===== src/rtl/rtmc_pkg.sv =====
// Shared types and constants for the register-bus arbiter and its helpers.
`timescale 1ns/1ps
package rtmc_pkg;

    localparam int REG_ADDR_W = 8;
    localparam int REG_DATA_W = 16;

    // Read data returned to an initiator whose access was terminated by timeout.
    localparam logic [15:0] RTMC_BUS_ERR_DATA = 16'hDEAD;

    typedef enum logic [1:0] {
        ARB_IDLE,
        ARB_ISSUE,
        ARB_DONE
    } arb_state_t;

endpackage


===== src/rtl/rtmc_rr_pick.sv =====
// Combinational round-robin selector: first requester found scanning from ptr+1 upward (wrapping).
`timescale 1ns/1ps
module rtmc_rr_pick #(
    parameter int N  = 2,
    parameter int IW = (N > 1) ? $clog2(N) : 1
) (
    input  logic [N-1:0]  req,
    input  logic [IW-1:0] ptr,
    output logic [N-1:0]  onehot,
    output logic [IW-1:0] idx,
    output logic          valid
);

    function automatic logic [IW-1:0] wrap_idx(input logic [IW-1:0] p, input int k);
        int s;
        s = (int'(p) + 1 + k) % N;
        return IW'(s);
    endfunction

    always_comb begin
        valid  = 1'b0;
        idx    = '0;
        onehot = '0;
        for (int k = 0; k < N; k++) begin
            if (!valid && req[wrap_idx(ptr, k)]) begin
                valid = 1'b1;
                idx   = wrap_idx(ptr, k);
            end
        end
        if (valid) begin
            onehot[idx] = 1'b1;
        end
    end

endmodule


===== src/rtl/rtmc_reg_arb.sv =====
// Round-robin arbiter sharing one register responder between N_INI initiators,
// with registered strobes and a per-access timeout that returns an error word.
`timescale 1ns/1ps
module rtmc_reg_arb
    import rtmc_pkg::*;
#(
    parameter int N_INI  = 2,
    parameter int ADDR_W = REG_ADDR_W,
    parameter int DATA_W = REG_DATA_W,
    parameter int TO_CYC = 15
) (
    input  logic                    clk,
    input  logic                    rst,
    input  logic [N_INI*ADDR_W-1:0] ini_addr,
    input  logic [N_INI*DATA_W-1:0] ini_wdat,
    input  logic [N_INI-1:0]        ini_wr,
    input  logic [N_INI-1:0]        ini_rd,
    output logic [N_INI*DATA_W-1:0] ini_rdat,
    output logic [N_INI-1:0]        ini_ack,
    output logic [ADDR_W-1:0]       rsp_addr,
    output logic [DATA_W-1:0]       rsp_wdat,
    output logic                    rsp_wr,
    output logic                    rsp_rd,
    input  logic [DATA_W-1:0]       rsp_rdat,
    input  logic                    rsp_ack,
    output logic [N_INI-1:0]        grant,
    output logic                    err_to,
    input  logic                    err_clr
);

    localparam int IW = (N_INI > 1) ? $clog2(N_INI) : 1;
    localparam int CW = $clog2(TO_CYC + 1);
    localparam logic [CW-1:0] TO_LAST = CW'(TO_CYC - 1);
    localparam logic [IW-1:0] PTR_RST = IW'(N_INI - 1);

    arb_state_t          state_reg, state_next;
    logic [IW-1:0]       ptr_reg, ptr_next;
    logic [IW-1:0]       win_reg, win_next;
    logic [N_INI-1:0]    grant_reg, grant_next;
    logic [ADDR_W-1:0]   addr_reg, addr_next;
    logic [DATA_W-1:0]   wdat_reg, wdat_next;
    logic                wr_reg, wr_next;
    logic                rd_reg, rd_next;
    logic [CW-1:0]       cnt_reg, cnt_next;
    logic [DATA_W-1:0]   data_reg, data_next;
    logic                err_reg, err_next;
    logic                err_set;

    logic [N_INI-1:0]    req;
    logic [N_INI-1:0]    pick_onehot;
    logic [IW-1:0]       pick_idx;
    logic                pick_valid;
    logic [ADDR_W-1:0]   pick_addr;
    logic [DATA_W-1:0]   pick_wdat;
    logic                pick_wr;

    generate
        for (genvar gi = 0; gi < N_INI; gi++) begin : g_req
            assign req[gi] = ini_wr[gi] | ini_rd[gi];
        end
    endgenerate

    rtmc_rr_pick #(
        .N  (N_INI),
        .IW (IW)
    ) u_pick (
        .req    (req),
        .ptr    (ptr_reg),
        .onehot (pick_onehot),
        .idx    (pick_idx),
        .valid  (pick_valid)
    );

    always_comb begin
        pick_addr = '0;
        pick_wdat = '0;
        pick_wr   = 1'b0;
        for (int i = 0; i < N_INI; i++) begin
            if (pick_idx == IW'(i)) begin
                pick_addr = ini_addr[i*ADDR_W +: ADDR_W];
                pick_wdat = ini_wdat[i*DATA_W +: DATA_W];
                pick_wr   = ini_wr[i];
            end
        end
    end

    always_comb begin
        state_next = state_reg;
        ptr_next   = ptr_reg;
        win_next   = win_reg;
        grant_next = grant_reg;
        addr_next  = addr_reg;
        wdat_next  = wdat_reg;
        wr_next    = wr_reg;
        rd_next    = rd_reg;
        cnt_next   = cnt_reg;
        data_next  = data_reg;
        err_set    = 1'b0;
        case (state_reg)
            ARB_IDLE: begin
                if (pick_valid) begin
                    state_next = ARB_ISSUE;
                    ptr_next   = pick_idx;
                    win_next   = pick_idx;
                    grant_next = pick_onehot;
                    addr_next  = pick_addr;
                    wdat_next  = pick_wdat;
                    // A simultaneous wr and rd is treated as a write.
                    wr_next    = pick_wr;
                    rd_next    = ~pick_wr;
                    cnt_next   = '0;
                end
            end
            ARB_ISSUE: begin
                cnt_next = cnt_reg + CW'(1);
                if (rsp_ack) begin
                    data_next  = rsp_rdat;
                    state_next = ARB_DONE;
                end else if (cnt_reg == TO_LAST) begin
                    data_next  = DATA_W'(RTMC_BUS_ERR_DATA);
                    err_set    = 1'b1;
                    state_next = ARB_DONE;
                end
                if (state_next == ARB_DONE) begin
                    wr_next    = 1'b0;
                    rd_next    = 1'b0;
                    grant_next = '0;
                end
            end
            ARB_DONE: begin
                // Requests are deliberately not sampled here so a dropping initiator is not re-granted.
                state_next = ARB_IDLE;
            end
            default: begin
                state_next = ARB_IDLE;
            end
        endcase
        err_next = err_set ? 1'b1 : (err_clr ? 1'b0 : err_reg);
    end

    always_ff @(posedge clk or posedge rst) begin
        if (rst) begin
            state_reg <= ARB_IDLE;
            ptr_reg   <= PTR_RST;
            win_reg   <= '0;
            grant_reg <= '0;
            addr_reg  <= '0;
            wdat_reg  <= '0;
            wr_reg    <= 1'b0;
            rd_reg    <= 1'b0;
            cnt_reg   <= '0;
            data_reg  <= '0;
            err_reg   <= 1'b0;
        end else begin
            state_reg <= state_next;
            ptr_reg   <= ptr_next;
            win_reg   <= win_next;
            grant_reg <= grant_next;
            addr_reg  <= addr_next;
            wdat_reg  <= wdat_next;
            wr_reg    <= wr_next;
            rd_reg    <= rd_next;
            cnt_reg   <= cnt_next;
            data_reg  <= data_next;
            err_reg   <= err_next;
        end
    end

    generate
        for (genvar gi = 0; gi < N_INI; gi++) begin : g_ret
            assign ini_ack[gi] = (state_reg == ARB_DONE) && (win_reg == IW'(gi));
            assign ini_rdat[gi*DATA_W +: DATA_W] = ini_ack[gi] ? data_reg : '0;
        end
    endgenerate

    assign rsp_addr = addr_reg;
    assign rsp_wdat = wdat_reg;
    assign rsp_wr   = wr_reg;
    assign rsp_rd   = rd_reg;
    assign grant    = grant_reg;
    assign err_to   = err_reg;

endmodule

===== config.mk =====
export PLATFORM = ihp-sg13g2
export DESIGN_NAME = rtmc_reg_arb
export DESIGN_NICKNAME = d
export VERILOG_FILES = /design/src/rtl/rtmc_pkg.sv /design/src/rtl/rtmc_rr_pick.sv /design/src/rtl/rtmc_reg_arb.sv
export SDC_FILE = /design/constraint.sdc
export NUM_CORES = 1
export LEC_CHECK = 0
export BUFFER_PORTS_ARGS = -buffer_cell sg13g2_buf_2
export CAP_MARGIN = 20
export CORE_MARGIN = 22
export CORE_UTILIZATION = 40
export CTS_CLUSTER_DIAMETER = 40
export CTS_CLUSTER_SIZE = 5
export DETAILED_ROUTE_END_ITERATION = 6
export PLACE_DENSITY = 0.81
export SYNTH_ARGS = -nofsm -noshare
export SYNTH_HDL_FRONTEND = slang
export SYNTH_HIERARCHICAL = 1
export SYNTH_SLANG_ARGS = --single-unit

===== constraint.sdc =====
create_clock -name clk -period 1.7 [get_ports clk]
set_input_delay 0.17 -clock clk [delete_from_list [all_inputs] [get_ports clk]]
set_output_delay 0.17 -clock clk [all_outputs]
set_load 0.005 [all_outputs]

== After elaboration in Yosys (flattened, before gate mapping) ==
Index checks and enable logic that the tools add are counted.
Storage, ports and cells
  bits in registers: 53
  input bits: 72
  output and inout port bits: 63
Operators by class
  add/subtract/negate cells: 3
  magnitude comparators: 4
  equal/unequal tests: 6
  mux-type cells: 37
  bitwise logic cells: 4
  reductions and logical operators: 13
Operators with widths (number)
  2-to-1 mux 16 bit: 5
  2-to-1 mux 1 bit: 18
  2-to-1 mux 2 bit: 6
  2-to-1 mux 8 bit: 1
  one-hot mux 2 bit (2 select lines): 2
  one-hot mux 4 bit (2 select lines): 1
  less-than comparator 1 x 2 -> 1 bit (second input constant): 3
  AND reduction 2 bit: 3
  nonzero test 2 bit: 3
  adder 4 x 1 -> 4 bit (second input constant): 1
  equality test 2 bit (second input constant): 2
  equality test 4 bit (second input constant): 1
  logical AND 1 bit: 4
  2-to-1 mux 4 bit: 1
  != test 2 bit (second input constant): 2
  one-hot mux 1 bit (2 select lines): 2
  AND reduction 3 bit: 1
  adder 1 bit (second input constant): 2
  equality test 2 x 1 -> 1 bit (second input constant): 1
  zero test 2 bit: 1
  inverter 1 bit: 2
  bitwise OR 1 bit: 2
  demux 1 bit (select 1 bit): 1
  greater-or-equal comparator 1 bit (second input constant): 1
  zero test 1 bit: 1

== Depth between registers and ports, before layout ==
Gate-level depths: netlist (run 1).
  depth after elaboration: 13
  gate-level depth with buffers: 8

== Cells and area by module ==
Netlist (run 1), hierarchy kept.
Modules (own cells, without submodules)
  rtmc_reg_arb: times used 1, cells an instance 309, area an instance 4974.6 µm², seq. area each 2596.4 µm²
  rtmc_rr_pick: times used 1, cells an instance 6, area an instance 49.0 µm², seq. area each 0.0 µm²

== Worst setup path before layout (run 1) ==
OpenSTA, ideal clock, no wires.
  path type: input -> register
  from: in ini_wr[0]
  to: reg rd_reg (netlist: rsp_rd)
  library setup time: 0.127 ns
  arrival time: 0.853 ns
  data required time: 1.573 ns
  setup slack: 0.720 ns
  stages: 7
  buffers on the path: 1
  path through: or2_1 a21oi_1 buf_1 mux2_1 nor4_1 a221oi_1 o21ai_1
On the way
  cells in the longest elaborated chain, start to end: 11
Ends and longest elaborated chain
  start: declaration: RTL line rtmc_reg_arb.sv:16  | input logic [N_INI-1:0] ini_wr,
  bitwise OR 1 bit (*): RTL line rtmc_reg_arb.sv:59  | assign req[gi] = ini_wr[gi] | ini_rd[gi];
  2-to-1 mux 1 bit (implied by the code) (2 in a row): RTL line rtmc_rr_pick.sv:25  | if (!valid && req[wrap_idx(ptr, k)]) begin
  2-to-1 mux 1 bit: RTL line rtmc_rr_pick.sv:25
  zero test 1 bit: RTL line rtmc_rr_pick.sv:25
  logical AND 1 bit: RTL line rtmc_rr_pick.sv:25
  2-to-1 mux 1 bit (*): RTL line rtmc_rr_pick.sv:25
  named net pick_idx: RTL line rtmc_reg_arb.sv:51  | logic [IW-1:0] pick_idx;
  2-to-1 mux 1 bit (*): RTL line rtmc_reg_arb.sv:79  | if (pick_idx == IW'(i)) begin
  inverter 1 bit (*): RTL line rtmc_reg_arb.sv:110  | rd_next = ~pick_wr;
  2-to-1 mux 1 bit (*): RTL line rtmc_reg_arb.sv:101  | if (pick_valid) begin
  one-hot mux 1 bit (2 select lines) (*): RTL line rtmc_reg_arb.sv:99  | case (state_reg)
  end signal: assignment: RTL line rtmc_reg_arb.sv:162  | rd_reg <= rd_next;
  end: declaration: RTL line rtmc_reg_arb.sv:43  | logic rd_reg, rd_next;
Mark *: on every way through the listed nets, which the timed path passes. The rest lies on a longest branch. The select of a mux whose other input is x is not followed.
A chain may end at the register's enable or synchronous reset.

== Final worst setup path (run 1) ==
  from: reg state_reg[1]
  to: out ini_rdat[8]
On the way
  cells in the longest elaborated chain, start to end: 3
Ends and longest elaborated chain
  start: declaration: RTL line rtmc_reg_arb.sv:36  | arb_state_t state_reg, state_next;
  start signal: assignment: RTL line rtmc_reg_arb.sv:155  | state_reg <= state_next;
  equality test 2 bit: RTL line rtmc_reg_arb.sv:171  | assign ini_ack[gi] = (state_reg == ARB_DONE) && (win_reg == IW'(gi));
  logical AND 1 bit: RTL line rtmc_reg_arb.sv:171
  2-to-1 mux 16 bit: RTL line rtmc_reg_arb.sv:172  | assign ini_rdat[gi*DATA_W +: DATA_W] = ini_ack[gi] ? data_reg : '0;
  end: declaration: RTL line rtmc_reg_arb.sv:18  | output logic [N_INI*DATA_W-1:0] ini_rdat,
No other way between the ends.

==> impl_results.rst, run 1 <==
.. list-table::
   :header-rows: 1

   * - Metric
     - Value
   * - Vias in the first global route
     - 2632
   * - Metal3 global-route usage
     - 11.7%
   * - Post-synthesis sequential element count
     - between 50 and 60
   * - Top Usage Layer GRT
     - Metal2
   * - Share of the synthesized area in the top cell type
     - 51.7%
   * - Number of setup violations in the final report
     - 0
   * - Power per cell area
     - 724 mW/mm2
   * - IO Port Bufs
     - 134
   * - Outcome
     - finished clean
   * - Detailed-routed wire length on Metal4
     - 84 um
   * - Number of levels in the clock H-tree
     - 3
   * - Total grt overflow
     - 0
   * - Overall track demand over capacity in global routing
     - between 6 and 7%
   * - Static Leakage
     - slightly above 400 nW
   * - Worst stage delay on the critical path
     - about 0.3 ns
   * - End of the worst register-to-register path
     - rsp_addr[7]
   * - Pins over their fanout limit
     - 0
   * - Instance count along the most critical hold path
     - 2
   * - Layout net count
     - 545
   * - Vias after detailed routing
     - 2493
   * - Worst endpoint required time
     - 1.53 ns
   * - Post-CTS setup buffer count
     - 0
   * - Growth of design area from synthesis to finish
     - 25.4%
   * - Arrival time worst endpoint
     - 1.20 ns
   * - Total negative slack
     - 0 ns
   * - Highest attainable clock frequency
     - 0.729 GHz
   * - Register-to-register setup slack
     - 0.45 ns
   * - Metal2 wire length
     - 5990 um
   * - Num tapcells
     - 0
   * - Die outline height
     - 156 um
   * - First-pass detailed-route iteration total
     - 4
   * - Most frequent cell after synthesis
     - sg13g2_dfrbpq_1
   * - Slew Viols, Final
     - 0
   * - Antenna-violating nets left
     - 0
   * - Kind of launch point of the worst setup path
     - register
   * - Overall routed net length
     - 12100 um
   * - Antenna violations before repair
     - 0
   * - Slew HR
     - 88.2%
   * - Synthesis warning total
     - 4
   * - Logic depth of the worst register-to-register path
     - 6
   * - Netlist Area Pre-Place
     - between 0.005 and 0.006 mm2
   * - Routability-driven placement congestion ratio
     - 0.620
   * - Post-CTS Hold Buffers
     - 0
   * - Metal4 routing resource usage after global routing
     - 0%
   * - Clk Tree Root Cell
     - sg13g2_buf_4
   * - Metal3 WL post-DR
     - 5980 um
   * - VDD IR max
     - 5.22 mV
   * - Total half-perimeter wirelength after legalization and detailed placement
     - 10200 um
   * - Clock buffer count from CTS
     - 9
   * - Initial cell density of the core
     - 41.0%
   * - Clock Skews
     - 0.00420 ns
   * - Top flip-flop cell by instance count after synthesis
     - sg13g2_dfrbpq_1
   * - Post-detailed-route wirelength per cell
     - roughly 25 um
   * - First-pass GRT wire length
     - 17800 um
   * - Quantity of gates resized following cts
     - 0
   * - Fill cell total of the finished layout
     - 724
   * - Worst-skew pair later-pin latency
     - 0.23 ns
   * - Slowest stage cell on the critical path
     - sg13g2_dfrbpq_1
   * - Number of standard-cell rows in the floorplan
     - 29
   * - Hold Path Origin
     - err_clr
   * - Library cell with the largest summed area after synthesis
     - sg13g2_dfrbpq_1
   * - Maximum fanout count along the critical path
     - 8
   * - GRT Metal2 Usage
     - 15.4%
   * - Sequential fraction of the synthesis area
     - 51.7%
   * - Type of destination of the critical path
     - output pin
   * - Horizontal die dimension
     - 156 um
   * - Fraction of final layout cells with drive strength greater than 1
     - ~33%
   * - Core Footprint
     - ~0.012 mm2
   * - Syn nets
     - 387
   * - Maximum Capacitance Violations
     - 0
   * - Kind of cell adding the most delay to the critical path
     - simple AND/OR/NAND/NOR gates
   * - Clk buf depth
     - 2
   * - Post-route total power
     - 0.00456 W
   * - Final hold viol count
     - 0
   * - Initial detailed-routing violation count
     - roughly 120
   * - Kind of critical path
     - reg -> out
   * - Endpoint, Worst Hold
     - err_to
   * - Clock transition time at the flip-flop clock pins of the worst setup and hold paths
     - about 0.05 ns
   * - RSZ-0062 raised after global routing
     - false
   * - Remaining design rule violation count
     - 0
   * - Maximum number of pins on one net before global-route repair
     - 9
   * - Cells after Synth
     - 315
   * - Final critical-path required period
     - 1.37 ns
   * - Library cells used by synthesis
     - 30
   * - Number of diodes
     - 0
   * - Transition time at the pin with the least slew margin
     - 0.297 ns
   * - Hold/Removal Path Class
     - in -> reg
   * - Mean instance size in the synthesized netlist
     - around 16 um2
   * - Via/cell ratio
     - 5.26
   * - Crit share post-route
     - 80.6%
   * - Clock tree sinks
     - 53
   * - Boundary Pins
     - 135
   * - Leading cell types by count after synthesis
     - sg13g2_dfrbpq_1 (53), sg13g2_a21oi_1 (49), sg13g2_inv_1 (37), sg13g2_and2_1 (35), sg13g2_nor2_1 (26)
   * - Cell breakdown of the critical path
     - inv_8 > nor3_2 > buf_1 > and2_1 > buf_2
   * - Area of the die
     - 0.0244 mm2
   * - Worst R2R Start
     - state_reg[1]
   * - Clock tree from TritonCTS
     - done
   * - Count of buffering cells on the critical path with inverters included
     - 3
   * - Top post-synthesis cells by area
     - sg13g2_dfrbpq_1 (52%), sg13g2_a21oi_1 (8.8%), sg13g2_and2_1 (6.3%)
## cell families (layout without fill, tap and decap cells)
family	count (synthesis)	in the layout	share of synthesized area [%]
simple gates	118	118	20.6
buf+inv	60	219	11.3
mux	2	2	0.722
flops	53	53	51.7
compound gates	82	82	15.7
## where the power goes
part	internal, W	total [W]	switching (W)
logic	0.000636	0.00139	0.000752
clock network	0.000200	0.000459	0.000258
registers	0.00246	0.00271	0.000249
## area by class of cell
cell class	count	area (um2)	area share, %
inverters	39	227	3.60
flip-flops and latches	53	2600	41.2
multi-input cells	202	1860	29.5
repair buffers	168	1470	23.3
clock buffers	9	131	2.07
clock inverters	3	16.3	0.259
## layout by cell type, fill, tap and decap left out, types with 3 or more instances in the layout
cell / Yosys / final
sg13g2_buf_2: 3 / 138
sg13g2_dfrbpq_1: 53 / 53
sg13g2_a21oi_1: 49 / 49
sg13g2_inv_1: 37 / 40
sg13g2_and2_1: 35 / 35
sg13g2_buf_1: 7 / 30
sg13g2_nor2_1: 26 / 26
sg13g2_nor2b_1: 25 / 25
sg13g2_o21ai_1: 16 / 16
sg13g2_nand2_1: 16 / 16
sg13g2_a22oi_1: 13 / 13
sg13g2_buf_4: 2 / 9
sg13g2_nor3_2: 3 / 3
sg13g2_or2_1: 3 / 3
## metrics by stage
step	setup slack (ns)	util [%]	cell area, um2	hold slack (ns)	cells
floorplan	0.394	-	5020	0.244	315
global placement	0.438	50.2	6150	0.277	462
detailed placement	0.361	50.2	6150	0.289	462
CTS	0.302	51.4	6300	0.0600	474
global route	0.228	51.4	6300	0.0527	474
finish	0.329	51.4	6300	0.0726	474
## layer usage
metal,vias up,part of all wire [%]
Metal2,1094,50
Metal5,-,0
Metal3,23,50
Metal1,1376,-
Metal4,0,0.70
## how the worst max path moves through the flow
stage / start / to / slack, ns / cells after the start
global route: state_reg[1] / ini_rdat[0] / 0.23 / 5
global placement: ini_wr[0] / rsp_wdat[6] / 0.44 / 8
finish: state_reg[1] / ini_rdat[8] / 0.33 / 5
detailed placement: ini_wr[0] / rsp_wdat[9] / 0.36 / 8
floorplan: rst / cnt_reg[0] / 0.39 / 1
CTS: state_reg[1] / ini_rdat[12] / 0.30 / 5
No activity file was read; power rests on OpenSTA's default activity.
==> run 2, diff against run 1 <==
==> constraint.sdc (replaced) <==
create_clock -name clk -period 1.3 [get_ports clk]
set_input_delay 0.13 -clock clk [delete_from_list [all_inputs] [get_ports clk]]
set_output_delay 0.13 -clock clk [all_outputs]
set_load 0.005 [all_outputs]
==> impl_results.rst, run 2 (synthesis gave the netlist of run 1 again) <==
.. list-table::
   :header-rows: 1

   * - Metric
     - Value
   * - Outcome
     - finished clean
   * - Static Leakage
     - 397 nW (-1.9%)
   * - Number of setup violations in the final report
     - 0 (unchanged)
   * - Instance count along the most critical hold path
     - 2 (unchanged)
   * - Vias after detailed routing
     - 2536 (+1.7%)
   * - Kind of critical path
     - reg -> out
   * - Number of levels in the clock H-tree
     - 3 (unchanged)
   * - Clock tree from TritonCTS
     - done
   * - Final hold viol count
     - 0 (unchanged)
   * - Total grt overflow
     - 0 (unchanged)
   * - Via/cell ratio
     - 5.21 (-0.99%)
   * - Fill cell total of the finished layout
     - 721 (-0.41%)
   * - Metal3 WL post-DR
     - 5880 um (-1.7%)
   * - Logic depth of the worst register-to-register path
     - 7 (+1)
   * - Maximum number of pins on one net before global-route repair
     - 9 (unchanged)
   * - Slew HR
     - 89.8% (+1.6 points)
   * - Metal2 wire length
     - 6130 um (+2.3%)
   * - Core Footprint
     - 0.0123 mm2 (unchanged)
   * - Hold/Removal Path Class
     - in -> reg
   * - Fin worst setup slack
     - 0.0803 ns (-0.249 ns)
   * - Kind of launch point of the worst setup path
     - register
   * - Hold Path Origin
     - err_clr
   * - Worst endpoint required time
     - 1.17 ns (-0.36 ns)
   * - Arrival time worst endpoint
     - 1.09 ns (-0.11 ns)
   * - Clock tree sinks
     - 53 (unchanged)
   * - Register-to-register setup slack
     - 0.17 ns (-0.28 ns)
   * - Boundary Pins
     - 135 (unchanged)
   * - Worst hold slack across all endpoints
     - 0.0328 ns (-0.0398 ns)
   * - Multi-input gate area in the final layout
     - 0.00186 mm2 (unchanged)
   * - Number of diodes
     - 0 (unchanged)
   * - Post-route total power
     - 0.00608 W (+33%)
   * - Overall routed net length
     - 12100 um (+0.18%)
   * - Pre-CTS WS
     - 0.0979 ns (-0.263 ns)
   * - Clk buf depth
     - 2 (unchanged)
   * - Transition time at the pin with the least slew margin
     - 0.256 ns (-0.0410 ns)
   * - Total half-perimeter wirelength after legalization and detailed placement
     - 10300 um (+1.4%)
   * - Routability-driven placement congestion ratio
     - 0.617 (-0.53%)
   * - Clock Skews
     - 0.00370 ns (-0.000502 ns)
   * - Maximum Capacitance Violations
     - 0 (unchanged)
   * - Remaining design rule violation count
     - 0 (unchanged)
   * - Placement-stage cell area
     - 0.00628 mm2 (+2.1%)
   * - First-pass detailed-route iteration total
     - 4 (unchanged)
   * - Growth of design area from synthesis to finish
     - 29.1%
   * - Power per cell area
     - 937 mW/mm2 (+29%)
   * - Post-detailed-route wirelength per cell
     - 24.8 um (-2.5%)
   * - Antenna-violating nets left
     - 0 (unchanged)
   * - Initial cell density of the core
     - 41.0% (unchanged)
   * - Number of standard-cell rows in the floorplan
     - 29 (unchanged)
   * - Die outline height
     - 156 um (unchanged)
   * - Vias in the first global route
     - 2680 (+1.8%)
   * - Num tapcells
     - 0 (unchanged)
   * - Overall track demand over capacity in global routing
     - 6.66% (about the same)
   * - Post-placement cell count
     - 472 (+2.2%)
   * - IO Port Bufs
     - 134 (unchanged)
   * - Layout net count
     - 558 (+2.4%)
   * - Initial detailed-routing violation count
     - 113 (-8.9%)
   * - Slew Viols, Final
     - 0 (unchanged)
   * - First-pass GRT wire length
     - 17900 um (+0.61%)
   * - Pins over their fanout limit
     - 0 (unchanged)
   * - Worst R2R Start
     - ptr_reg
   * - Area of the die
     - 0.0244 mm2 (unchanged)
   * - Type of destination of the critical path
     - output pin
   * - Clock transition time at the flip-flop clock pins of the worst setup and hold paths
     - 0.05 ns (about the same)
   * - RSZ-0062 raised after global routing
     - true
   * - Fraction of final layout cells with drive strength greater than 1
     - 33.9% (+0.76 points)
   * - Highest attainable clock frequency
     - ~0.8 GHz
   * - Horizontal die dimension
     - 156 um (unchanged)
   * - Clk Tree Root Cell
     - sg13g2_buf_4
   * - Final Instance Area
     - 0.00649 mm2 (+3.0%)
   * - Maximum fanout count along the critical path
     - 6 (-2)
   * - Most frequent standard cell in the layout excluding fill and tap cells
     - sg13g2_buf_2
   * - Crit share post-route
     - 93.8%
   * - Final critical-path required period
     - 1.22 ns
   * - Commonest non-fill, non-tap cells in the layout
     - sg13g2_buf_2 (139), sg13g2_dfrbpq_1 (52), sg13g2_a21oi_1 (49), sg13g2_inv_1 (40), sg13g2_buf_1 (36)
   * - Area of all sequential standard cells
     - 0.00260 mm2 (about the same)
   * - Post-route non-filler standard cell count
     - 487 (+2.7%)
   * - Endpoint, Worst Hold
     - err_to
   * - Worst-skew pair later-pin latency
     - 0.23 ns (about the same)
   * - End of the worst register-to-register path
     - rsp_addr[6]
   * - Clock buffer count from CTS
     - 9 (unchanged)
   * - Detailed-routed wire length on Metal4
     - 72 um (-14%)
   * - Antenna violations before repair
     - 0 (unchanged)
   * - VDD IR max
     - 11.0 mV (+110%)
-- run 2: cell types whose count changed in the layout (fill, tap and decap cells not counted), sizes merged --
| cell | delta |
|---|---|
| buf | +13 |
-- run 2: stage by stage --
stage | utilization, % | setup TNS [ns]
CTS | 52.8 | 0
detailed placement | 51.3 | 0
floorplan | - | 0
global placement | 51.3 | 0
finish | 52.9 | 0
global route | 52.9 | -0.00570
-- run 2: power by group --
part	internal [W]	switching (W)
Sequential	0.00323	0.000326
Clock	0.000262	0.000331
Combinational	0.000928	0.00100
Total	0.00442	0.00166
-- run 2: area by class of cell --
cell class,count,area share (%)
inverter,39,3.50
clock inverter,3,0.252
sequential,53,40.1
multi-input combinational,202,28.7
clock buffer,9,2.01
timing repair buffer,181,25.5
-- run 2: worst max-delay path, stage by stage (launching register included) --
cell and delay, ns:
sg13g2_dfrbpq_2 0.27, sg13g2_inv_8 0.04, sg13g2_nor3_2 0.22, sg13g2_buf_2 0.15
sg13g2_and2_1 0.09, sg13g2_buf_2 0.08
-- run 2: how the worst max path moves through the flow --
stage,start,to,slack [ns],cells after the start
finish,state_reg[1],ini_rdat[14],0.08,5
global route,state_reg[1],ini_rdat[14],-0.004,5
CTS,state_reg[1],ini_rdat[5],0.05,5
detailed placement,ini_wr[0],rsp_addr[6],0.1,8
global placement,ini_wr[0],rsp_wdat[0],0.15,8
floorplan,rst,cnt_reg[0],0.03,1
-- run 2: what timing repair did --
item	in CTS	in global routing
hold buffers	0	0
endpoints found under the setup margin	22	8
pin swaps	2	1
setup buffers	3	0
gates resized for setup	1	3
-- run 2: layer usage --
layer | GRT usage, % | vias up | share of wire (%)
Metal1 | - | 1404 | -
Metal3 | 11.6 | 20 | 49
Metal2 | 15.4 | 1112 | 51
Metal4 | 0.0574 | 0 | 0.60
Metal5 | 0 | - | 0
==> run 3, diff against run 2 <==
--- a/config.mk
+++ b/config.mk
@@ -13,6 +13,7 @@
 export CTS_CLUSTER_SIZE = 5
 export DETAILED_ROUTE_END_ITERATION = 6
 export PLACE_DENSITY = 0.81
+export SETUP_SLACK_MARGIN = 0.3
 export SYNTH_ARGS = -nofsm -noshare
 export SYNTH_HDL_FRONTEND = slang
 export SYNTH_HIERARCHICAL = 1
==> impl_results.rst, run 3 (synthesis gave the netlist of run 1 again) <==
.. list-table::
   :header-rows: 1

   * - Metric
     - Value
   * - Slew HR
     - 91.4% (+1.6 points)
   * - VDD IR max
     - 25.1 mV (+130%)
   * - Post-detailed-route wirelength per cell
     - 25.3 um (+2.0%)
   * - Overall track demand over capacity in global routing
     - 6.91% (+0.25 points)
   * - Initial detailed-routing violation count
     - 110 (-2.7%)
   * - Power per cell area
     - 947 mW/mm2 (+1.1%)
   * - Antenna-violating nets left
     - 0 (unchanged)
   * - Growth of design area from synthesis to finish
     - 36.7%
   * - Post-route total power
     - 0.00650 W (+7.0%)
   * - Number of setup violations in the final report
     - 0 (unchanged)
   * - Metal3 WL post-DR
     - 6170 um (+5.0%)
   * - Fin worst setup slack
     - 0.147 ns (+0.0668 ns)
   * - Clock tree from TritonCTS
     - done
   * - Clock buffer count from CTS
     - 9 (unchanged)
   * - Outcome
     - finished clean
   * - Detailed-routed wire length on Metal4
     - 115 um (+60%)
   * - Core Footprint
     - 0.0123 mm2 (unchanged)
   * - Kind of critical path
     - reg -> out
   * - Hold Path Origin
     - err_clr
   * - Worst R2R Start
     - state_reg[1]
   * - Most frequent standard cell in the layout excluding fill and tap cells
     - sg13g2_buf_2
   * - Maximum number of pins on one net before global-route repair
     - 9 (unchanged)
   * - Clk buf depth
     - 2 (unchanged)
   * - Pre-CTS WS
     - 0.0333 ns (-0.0646 ns)
   * - Boundary Pins
     - 135 (unchanged)
   * - Metal2 wire length
     - 6410 um (+4.7%)
   * - Via/cell ratio
     - 5.24 (+0.68%)
   * - Die outline height
     - 156 um (unchanged)
   * - End of the worst register-to-register path
     - rsp_wdat[3]
   * - Endpoint, Worst Hold
     - err_to
   * - First-pass GRT wire length
     - 18300 um (+2.2%)
   * - Commonest non-fill, non-tap cells in the layout
     - sg13g2_buf_2 (149), sg13g2_dfrbpq_1 (50), sg13g2_a21oi_1 (48), sg13g2_inv_1 (38), sg13g2_and2_1 (34)
   * - Crit share post-route
     - 88.7% (-5.1 points)
   * - Horizontal die dimension
     - 156 um (unchanged)
   * - Overall routed net length
     - 12700 um (+5.2%)
   * - RSZ-0062 raised after global routing
     - true
   * - Transition time at the pin with the least slew margin
     - 0.217 ns (-0.0393 ns)
   * - Type of destination of the critical path
     - output pin
   * - Routability-driven placement congestion ratio
     - 0.621 (+0.73%)
   * - Slew Viols, Final
     - 0 (unchanged)
   * - Fraction of final layout cells with drive strength greater than 1
     - 39.0% (+5.2 points)
   * - Logic depth of the worst register-to-register path
     - 8 (+1)
   * - Final hold viol count
     - 0 (unchanged)
   * - Total grt overflow
     - 0 (unchanged)
   * - Area of the die
     - 0.0244 mm2 (unchanged)
   * - Share of the core filled with cells
     - 56.0% (+3.1 points)
   * - Antenna violations before repair
     - 0 (unchanged)
   * - Highest attainable clock frequency
     - 0.867 GHz (+5.8%)
   * - Pins over their fanout limit
     - 0 (unchanged)
   * - Hold/Removal Path Class
     - in -> reg
   * - Worst-skew pair later-pin latency
     - 0.23 ns (about the same)
   * - Maximum fanout count along the critical path
     - 6 (unchanged)
   * - Remaining design rule violation count
     - 0 (unchanged)
   * - Number of levels in the clock H-tree
     - 3 (unchanged)
   * - Launch point of the critical path
     - state_reg[1]
   * - Instance count along the most critical hold path
     - 2 (unchanged)
   * - Kind of launch point of the worst setup path
     - register
   * - Initial cell density of the core
     - 41.0% (unchanged)
   * - Clock transition time at the flip-flop clock pins of the worst setup and hold paths
     - 0.05 ns (about the same)
   * - Vias in the first global route
     - 2701 (+0.78%)
   * - Clock tree sinks
     - 53 (unchanged)
   * - Number of standard-cell rows in the floorplan
     - 29 (unchanged)
   * - Worst endpoint required time
     - 1.17 ns (about the same)
   * - Vias after detailed routing
     - 2632 (+3.8%)
   * - Register-to-register setup slack
     - 0.23 ns (+0.06 ns)
   * - Total half-perimeter wirelength after legalization and detailed placement
     - 10200 um (-1.1%)
   * - Num tapcells
     - 0 (unchanged)
   * - Layout net count
     - 573 (+2.7%)
   * - Clk Tree Root Cell
     - sg13g2_buf_4
   * - First-pass detailed-route iteration total
     - 4 (unchanged)
   * - IO Port Bufs
     - 134 (unchanged)
   * - Maximum Capacitance Violations
     - 0 (unchanged)
   * - Total negative slack
     - 0 ns (unchanged)
   * - Static Leakage
     - 388 nW (-2.1%)
   * - Arrival time worst endpoint
     - 1.02 ns (-0.07 ns)
   * - Final critical-path required period
     - 1.15 ns (-0.0668 ns)
   * - Number of diodes
     - 0 (unchanged)
   * - Clock Skews
     - 0.00257 ns (-0.00113 ns)
## run 3: cell types whose count changed in the layout (fill, tap and decap cells not counted), moves of 2 or more
| cell | change |
|---|---|
| sg13g2_buf_8 | +11 |
| sg13g2_inv_1 | -2 |
| sg13g2_dfrbpq_1 | -2 |
| sg13g2_buf_1 | -8 |
| sg13g2_dfrbpq_2 | +2 |
| sg13g2_buf_2 | +10 |
## run 3: worst max-delay path by stage
stage,end,slack [ns],depth (start not counted)
finish,ini_rdat[18],0.15,5
global route,ini_rdat[21],0.08,5
CTS,ini_rdat[17],0.13,5
detailed placement,rsp_wdat[11],0.03,10
global placement,rsp_wdat[6],0.15,7
floorplan,rsp_rd,0.36,7
## run 3: cell type report
type                            count  area, um2
Fill cell                         674       5390
Sequential cell                    53       2600
Timing Repair Buffer              196       2010
Multi-Input combinational cell    202       1880
Inverter                           39        234
Clock buffer                        9        131
Clock inverter                      3       16.3
## run 3: critical path, stage by stage (launching register included)
cell and delay (ns):
sg13g2_dfrbpq_2 0.23, sg13g2_inv_8 0.03, sg13g2_nor3_2 0.18, sg13g2_buf_2 0.17, sg13g2_and2_1 0.10, sg13g2_buf_2 0.08
## run 3: power by group
part,switching (W),internal (W),total [W]
sequential,0.000312,0.00323,0.00354
clock,0.000342,0.000262,0.000604
combinational,0.00111,0.00125,0.00236
total,0.00176,0.00474,0.00650
## run 3: what timing repair did
action                                  4_1_cts  5_1_grt
pin swaps                                    17        8
endpoints found under the setup margin       67       79
hold buffers                                  0        0
resized for setup                            23       32
setup buffers                                16        4
## run 3: metal layers
metal | share of wire, % | up-vias | GRT usage (%)
Metal5 | 0 | - | 0
Metal4 | 0.91 | 0 | 0
Metal3 | 49 | 27 | 11.9
Metal2 | 51 | 1172 | 16.2
Metal1 | - | 1433 | -
## run 3: through the flow
stage | cells | area [um2] | hold WS, ns
2_1_floorplan | 315 | 5030 | 0.204
3_3_place_gp | 469 | 6240 | 0.269
3_5_place_dp | 470 | 6250 | 0.275
4_1_cts | 498 | 6620 | 0.0241
5_1_grt | 502 | 6870 | 0.00895
6_report | 502 | 6870 | 0.0308
